**src/rtl/fpn_pkg.sv**
```systemverilog
// Shared definitions for the sign-magnitude fixed-point number format and the
// units that operate on it (combinational ALU, sequential divider).
package fpn_pkg;

  localparam int INT_W    = 21;
  localparam int FRAC_W   = 10;
  localparam int FRAC_MAX = 999;
  localparam int SCALE    = FRAC_MAX + 1;
  localparam int FPN_W    = 1 + INT_W + FRAC_W;
  localparam int NUM_W    = INT_W + 2 * FRAC_W;

  typedef struct packed {
    logic              sign;
    logic [INT_W-1:0]  int_part;
    logic [FRAC_W-1:0] frac;
  } fpn_t;

  typedef enum logic [1:0] {
    ALU_ADD = 2'd0,
    ALU_SUB = 2'd1,
    ALU_MUL = 2'd2,
    ALU_DIV = 2'd3
  } alu_op_e;

  typedef enum logic [2:0] {
    ST_IDLE,
    ST_PREP,
    ST_DIV1,
    ST_DIV2,
    ST_DONE
  } div_state_e;

endpackage

```
**src/rtl/fpn_seq_udiv.sv**
```systemverilog
// Unsigned restoring divider, one quotient bit per step. Load has priority
// over step; after W steps quotient/remainder hold dividend/divisor.
module fpn_seq_udiv #(
  parameter int W = 41
) (
  input  logic         clk,
  input  logic         load,
  input  logic [W-1:0] dividend,
  input  logic [W-1:0] divisor,
  input  logic         step,
  output logic [W-1:0] quotient,
  output logic [W-1:0] remainder
);

  logic [W-1:0] q_r;
  logic [W-1:0] r_r;
  logic [W-1:0] d_r;
  logic [W:0]   r_shift;
  logic [W:0]   r_diff;

  // Partial remainder stays below the divisor, so r_shift - d_r borrows into
  // bit W exactly when the trial subtraction must be undone.
  always_comb begin
    r_shift = {r_r, q_r[W-1]};
    r_diff  = r_shift - {1'b0, d_r};
  end

  // NOTE: pure datapath with no reset; every use is preceded by a load, so
  // the power-up contents never reach an output.
  always_ff @(posedge clk) begin
    if (load) begin
      q_r <= dividend;
      r_r <= '0;
      d_r <= divisor;
    end else if (step) begin
      if (!r_diff[W]) begin
        r_r <= r_diff[W-1:0];
        q_r <= {q_r[W-2:0], 1'b1};
      end else begin
        r_r <= r_shift[W-1:0];
        q_r <= {q_r[W-2:0], 1'b0};
      end
    end
  end

  assign quotient  = q_r;
  assign remainder = r_r;

endmodule

```
**src/rtl/fixed_point_divider.sv**
```systemverilog
// Sequential sign-magnitude fixed-point divider: pre-scales both operands to
// integers, runs two time-shared restoring divisions, then saturates.
module fixed_point_divider
  import fpn_pkg::*;
(
  input  logic             clk,
  input  logic             reset,
  input  logic             start,
  input  logic [FPN_W-1:0] data_a,
  input  logic [FPN_W-1:0] data_b,
  output logic             busy,
  output logic             done,
  output logic [FPN_W-1:0] result,
  output logic             div_by_zero,
  output logic             overflow
);

  localparam int                CNT_W     = $clog2(NUM_W + 1);
  localparam logic [CNT_W-1:0]  LAST_DIV1 = CNT_W'(NUM_W - 1);
  localparam logic [CNT_W-1:0]  LAST_DIV2 = CNT_W'(NUM_W);
  localparam logic [NUM_W-1:0]  SCALE_N   = NUM_W'(SCALE);

  div_state_e       state, state_next;
  fpn_t             a_q, b_q;
  logic             sign_q;
  logic             dz_pending;
  logic [CNT_W-1:0] cnt;
  logic             accept;

  logic [NUM_W-1:0] ma, mb, n;
  logic             div_load, div_step;
  logic [NUM_W-1:0] div_dividend, div_divisor, div_quotient, div_remainder;
  logic             quo_ovf, quo_zero;
  fpn_t             sat_value, quo_value;

  assign accept = (state == ST_IDLE) && start && !busy;
  assign sign_q = a_q.sign ^ b_q.sign;

  // Magnitudes as integers in units of 1/SCALE; n carries one extra SCALE so
  // the integer quotient n/mb is the result in units of 1/SCALE.
  always_comb begin
    ma = NUM_W'(a_q.int_part) * SCALE_N + NUM_W'(a_q.frac);
    mb = NUM_W'(b_q.int_part) * SCALE_N + NUM_W'(b_q.frac);
    n  = ma * SCALE_N;
  end

  // NOTE: every always_comb output gets a default first so no latch is inferred.
  always_comb begin
    div_load     = 1'b0;
    div_step     = 1'b0;
    div_dividend = n;
    div_divisor  = mb;
    case (state)
      ST_PREP: div_load = 1'b1;
      ST_DIV1: div_step = 1'b1;
      ST_DIV2: begin
        // First DIV2 cycle reloads the divider with Q / SCALE.
        if (cnt == '0) begin
          div_load     = 1'b1;
          div_dividend = div_quotient;
          div_divisor  = SCALE_N;
        end else begin
          div_step = 1'b1;
        end
      end
      default: ;
    endcase
  end

  fpn_seq_udiv #(.W(NUM_W)) u_udiv (
    .clk       (clk),
    .load      (div_load),
    .dividend  (div_dividend),
    .divisor   (div_divisor),
    .step      (div_step),
    .quotient  (div_quotient),
    .remainder (div_remainder)
  );

  always_comb begin
    quo_ovf            = |div_quotient[NUM_W-1:INT_W];
    quo_zero           = (div_quotient == '0) && (div_remainder == '0);
    sat_value.sign     = sign_q;
    sat_value.int_part = '1;
    sat_value.frac     = FRAC_W'(FRAC_MAX);
    quo_value.sign     = sign_q & ~quo_zero;
    quo_value.int_part = div_quotient[INT_W-1:0];
    quo_value.frac     = div_remainder[FRAC_W-1:0];
  end

  always_comb begin
    state_next = state;
    case (state)
      ST_IDLE: if (accept) state_next = ST_PREP;
      ST_PREP: state_next = (mb == '0) ? ST_DONE : ST_DIV1;
      ST_DIV1: if (cnt == LAST_DIV1) state_next = ST_DIV2;
      ST_DIV2: if (cnt == LAST_DIV2) state_next = ST_DONE;
      ST_DONE: state_next = ST_IDLE;
      default: state_next = ST_IDLE;
    endcase
  end

  // NOTE: sequential state uses non-blocking assignments so every register
  // samples pre-edge values regardless of statement order.
  always_ff @(posedge clk) begin
    if (reset) state <= ST_IDLE;
    else       state <= state_next;
  end

  always_ff @(posedge clk) begin
    if (reset) begin
      busy        <= 1'b0;
      done        <= 1'b0;
      result      <= '0;
      div_by_zero <= 1'b0;
      overflow    <= 1'b0;
      dz_pending  <= 1'b0;
      cnt         <= '0;
      a_q         <= '0;
      b_q         <= '0;
    end else begin
      done <= 1'b0;
      if (done) busy <= 1'b0;
      if (accept) begin
        a_q         <= data_a;
        b_q         <= data_b;
        busy        <= 1'b1;
        div_by_zero <= 1'b0;
        overflow    <= 1'b0;
      end
      case (state)
        ST_PREP: begin
          dz_pending <= (mb == '0);
          cnt        <= '0;
        end
        ST_DIV1: cnt <= (cnt == LAST_DIV1) ? '0 : cnt + CNT_W'(1);
        ST_DIV2: cnt <= cnt + CNT_W'(1);
        ST_DONE: begin
          done <= 1'b1;
          if (dz_pending) begin
            result      <= sat_value;
            div_by_zero <= 1'b1;
          end else if (quo_ovf) begin
            result   <= sat_value;
            overflow <= 1'b1;
          end else begin
            result <= quo_value;
          end
        end
        default: ;
      endcase
    end
  end

endmodule

```
**config.mk**
```make
export PLATFORM = ihp-sg13g2
export DESIGN_NAME = fixed_point_divider
export DESIGN_NICKNAME = d
export VERILOG_FILES = /design/src/rtl/fpn_pkg.sv /design/src/rtl/fpn_seq_udiv.sv /design/src/rtl/fixed_point_divider.sv
export SDC_FILE = /design/constraint.sdc
export NUM_CORES = 1
export LEC_CHECK = 0
export BUFFER_PORTS_ARGS = -buffer_cell sg13g2_buf_2
export CELL_PAD_IN_SITES_DETAIL_PLACEMENT = 0
export CELL_PAD_IN_SITES_GLOBAL_PLACEMENT = 1
export CORE_MARGIN = 20
export CORE_UTILIZATION = 53
export DETAILED_ROUTE_END_ITERATION = 7
export PLACE_DENSITY_LB_ADDON = 0.1
export SYNTH_ARGS = -nofsm -noshare
export SYNTH_HDL_FRONTEND = slang
export SYNTH_HIERARCHICAL = 1
export SYNTH_SLANG_ARGS = --single-unit
```
**constraint.sdc**
```tcl
create_clock -name clk -period 8.88 [get_ports clk]
set_clock_uncertainty 0.05 [all_clocks]
set_input_delay 0 -clock clk [delete_from_list [all_inputs] [get_ports clk]]
set_output_delay 0 -clock clk [all_outputs]
set_load 0.005 [all_outputs]
```
==> flow_summary.yaml <==
timing:
  setup_viol: 0
  tns_ns: 0
  drv_fanout: 0
  clock.fmax_mhz: 137.0
  tightest_slew_ns: 0.8762
  max-slew-margin-rel: 0.6506
  rsz0062_at_grt: "false"
  post-route-period-util: 0.8217
  drv_slew: 0
  min_period_ns: 7.297
  finalHoldViolations: 0
routing:
  dr.pass1.iters: 5
  antenna_left: 0
  vias: 35560
  wl_metal3_mm: 61.71
  wl_per_cell_um: 23.04
  drc_errors: 0
  vias_per_cell: 6.281
  wl_mm: 130.4
  wl_metal4_mm: 3.821
  wl_metal2_mm: 64.84
  drt_iter0_drc: 2008
worst_setup_path:
  worstSetupEndpointType: "register"
  r2r_start: "a_q[11]$_SDFFE_PP0P_"
  cp-startpoint: "a_q[11]$_SDFFE_PP0P_"
  path_max_fanout: 8
  worst_r2r_path_depth: 38
  r2r_end: "u_udiv/quotient[40]$_DFFE_PP_"
  required_ns: 8.97
  cp_slowest_stage_delay_ns: 0.42
  crit_top_cell: "o21ai_1"
  cp-start-kind: "register"
  cp-endpoint: "u_udiv/quotient[40]$_DFFE_PP_"
  crit_slowest_cell: "nand4_1"
  cp.arrival_ns: 7.39
  regToRegSetupSlack_ns: 1.58
  worstSetupPathType: "register to register"
floorplan:
  n_tap_cell: 0
  die_x_um: 388.6
  initial_core_util: 0.5374
  rows: 91
  ios: 103
  coreArea_mm2: 0.1199
  die-area_mm2: 0.1510
  die_h_um: 388.6
run_status:
  outcome: "complete, no violations"
logic_synthesis:
  synth_area_leader_cell: "dfrbpq_1"
  synthXorXnorAreaFrac: 0.1338
  ys_ff_latch: 233
  synth_comb_area_leader: "simple AND/OR/NAND/NOR gates"
  avgSynthCellArea_um2: 11.64
  synth_area_mm2: 0.06442
  yosysWarnings: 4
  yosysTopAreaCellShare: 0.1772
  seq_area_frac_synth: 0.1772
  yosys.area_share.simple: 0.2977
  netlist_instances: 5535
  synth_mux_area_frac: 0.02710
  synth_compound_gate_area_share: 0.2357
  yosys.cell_types.count: 46
  ys_top_cells_by_area: "dfrbpq_1, xnor2_1, o21ai_1, a21oi_1, nand2_1"
placed_design:
  dpl_cell_area_mm2: 0.06246
  place.gp.congestion: 0.4883
  hpwl_mm: 104.3
  port-buffer-count: 102
clock_tree:
  worstSkewPairLatency_ns: 0.28
  cts_resized: 0
  clockBufferDepth: 3
  clkSinkCount: 233
  path_clk_slew_ns: 0.02
  cts_buffers: 39
  htreeDepth: 3
  cts-root-buf: "buf_16"
  tritoncts: "done"
cells_and_area:
  antenna_cells: 0
  drive_above_1_share: 0.04434
  stdcell_area_mm2: 0.06542
  multi_input_area_mm2: 0.04474
  fillers: 7368
  layout.nets: 5726
  area.sequential_mm2: 0.01141
  area_delta_synth_final_pct: 1.543
  fin_util: 0.5457
min_path:
  worstHoldPathType: "input port to register"
grt:
  first_global_vias: 34810
  antenna_found_initial: 0
  overflow: 0
  grt_max_degree: 9
  grt_util_all_layers: 0.1104
  grt_pass1_wl_mm: 211.4
flow_run:
  maxCapViolations: 0
[synthesized netlist by cell type, drive strengths merged]
| cell type | count |
|---|---|
| a21o | 115 |
| nand3 | 199 |
| nor3 | 187 |
| nand4 | 37 |
| nor2 | 558 |
| or4 | 11 |
| tielo | 1 |
| xnor2 | 487 |
| and3 | 41 |
| tiehi | 2 |
| nand2b | 137 |
| and2 | 147 |
| xor2 | 107 |
| or2 | 73 |
| dlygate4sd2 | 1 |
| mux4 | 2 |
| or3 | 29 |
| a21oi | 597 |
| nor4 | 61 |
| a221oi | 111 |
| a22oi | 124 |
| inv | 175 |
| buf | 686 |
| o21ai | 574 |
| and4 | 19 |
| dfrbpq | 233 |
| mux2 | 92 |
| nand2 | 580 |
| nor2b | 128 |
| nand3b | 21 |
[worst max-delay path: cells and delay by family, from the launching register on]
family / cells / cell delay, ns
AO/OA/AOI/OAI: 12 / 1.82
XOR/XNOR: 2 / 0.40
buffers and inverters: 4 / 0.82
flip-flops: 1 / 0.27
multiplexers: 1 / 0.12
AND/OR/NAND/NOR: 19 / 3.64
[placed cells by master (no fill, tap or decap), types with 102 or more instances in the layout]
cell,Yosys,final
nor2b_1,122,122
o21ai_1,574,574
a221oi_1,111,111
nand2_1,571,571
a22oi_1,124,124
nor2_1,539,539
nand3_1,199,199
and2_1,147,147
nor3_1,172,172
xnor2_1,487,487
nand2b_1,134,134
a21oi_1,571,571
dfrbpq_1,233,233
xor2_1,107,107
inv_1,162,162
a21o_1,114,114
buf_2,133,102
tiehi,2,233
buf_1,393,363
[area by class of cell]
type                       instances  share of cell area
multi-input combinational       4437              0.6839
timing repair buffer             530             0.07064
clock buffer                      42             0.02879
inverter                         175             0.01509
clock inverter                     1           0.0001664
tie                              243             0.02696
sequential                       233              0.1745
[metal layers]
metal / up-vias / share of wire / global-route usage
Metal1: 18800 / - / -
Metal2: 16060 / 0.50 / 0.2555
Metal3: 694 / 0.47 / 0.1909
Metal4: 6 / 0.029 / 0.0006668
Metal5: - / 0.00038 / 0
[repair_timing]
item	in CTS	in global routing
setup buffers	0	0
hold buffers	65	0
hold endpoints to repair	78	0
[stage by stage]
step,worst slack (ns),std cells,hold WS (ns)
3_3_place_gp,1.860,5553,0.1199
2_1_floorplan,3.637,5775,0.05576
3_5_place_dp,1.701,5553,0.1247
5_1_grt,0.6872,5661,0.05804
4_1_cts,1.628,5661,0.008401
6_report,1.583,5661,0.09440
[how the worst min path moves through the flow]
stage	start	endpoint	slack [ns]	cells past startpoint
after floorplan	data_a[0]	a_q[0]$_SDFFE_PP0P_	0.06	2
after global placement	data_b[9]	b_q[9]$_SDFFE_PP0P_	0.12	3
after detailed placement	data_b[15]	b_q[15]$_SDFFE_PP0P_	0.12	3
after CTS	start	state[0]$_SDFFE_PP0P_	0.008	5
after global routing	start	state[0]$_SDFFE_PP0P_	0.06	5
final	start	state[0]$_SDFFE_PP0P_	0.09	5
[kinds of logic (layout without fill, tap and decap cells)]
logic type	count (synthesis)	in the layout
other cells	3	243
compound gates	1521	1521
simple gates	2228	2228
xor+xnor	594	594
buf+inv	862	748
mux	94	94
flops	233	233
[state kept, by name (all words and copies together) (netlist names), 3 cells and up]
| register | cells |
|---|---|
| state | 3 |
| cnt | 6 |
| u_udiv/remainder | 41 |
| result | 32 |
| a_q | 32 |
| u_udiv/quotient | 41 |
| u_udiv/d_r | 41 |
| b_q | 32 |
Power is not shown: default switching activity piles up to over one toggle a cycle in this logic, so the estimate is an artifact.
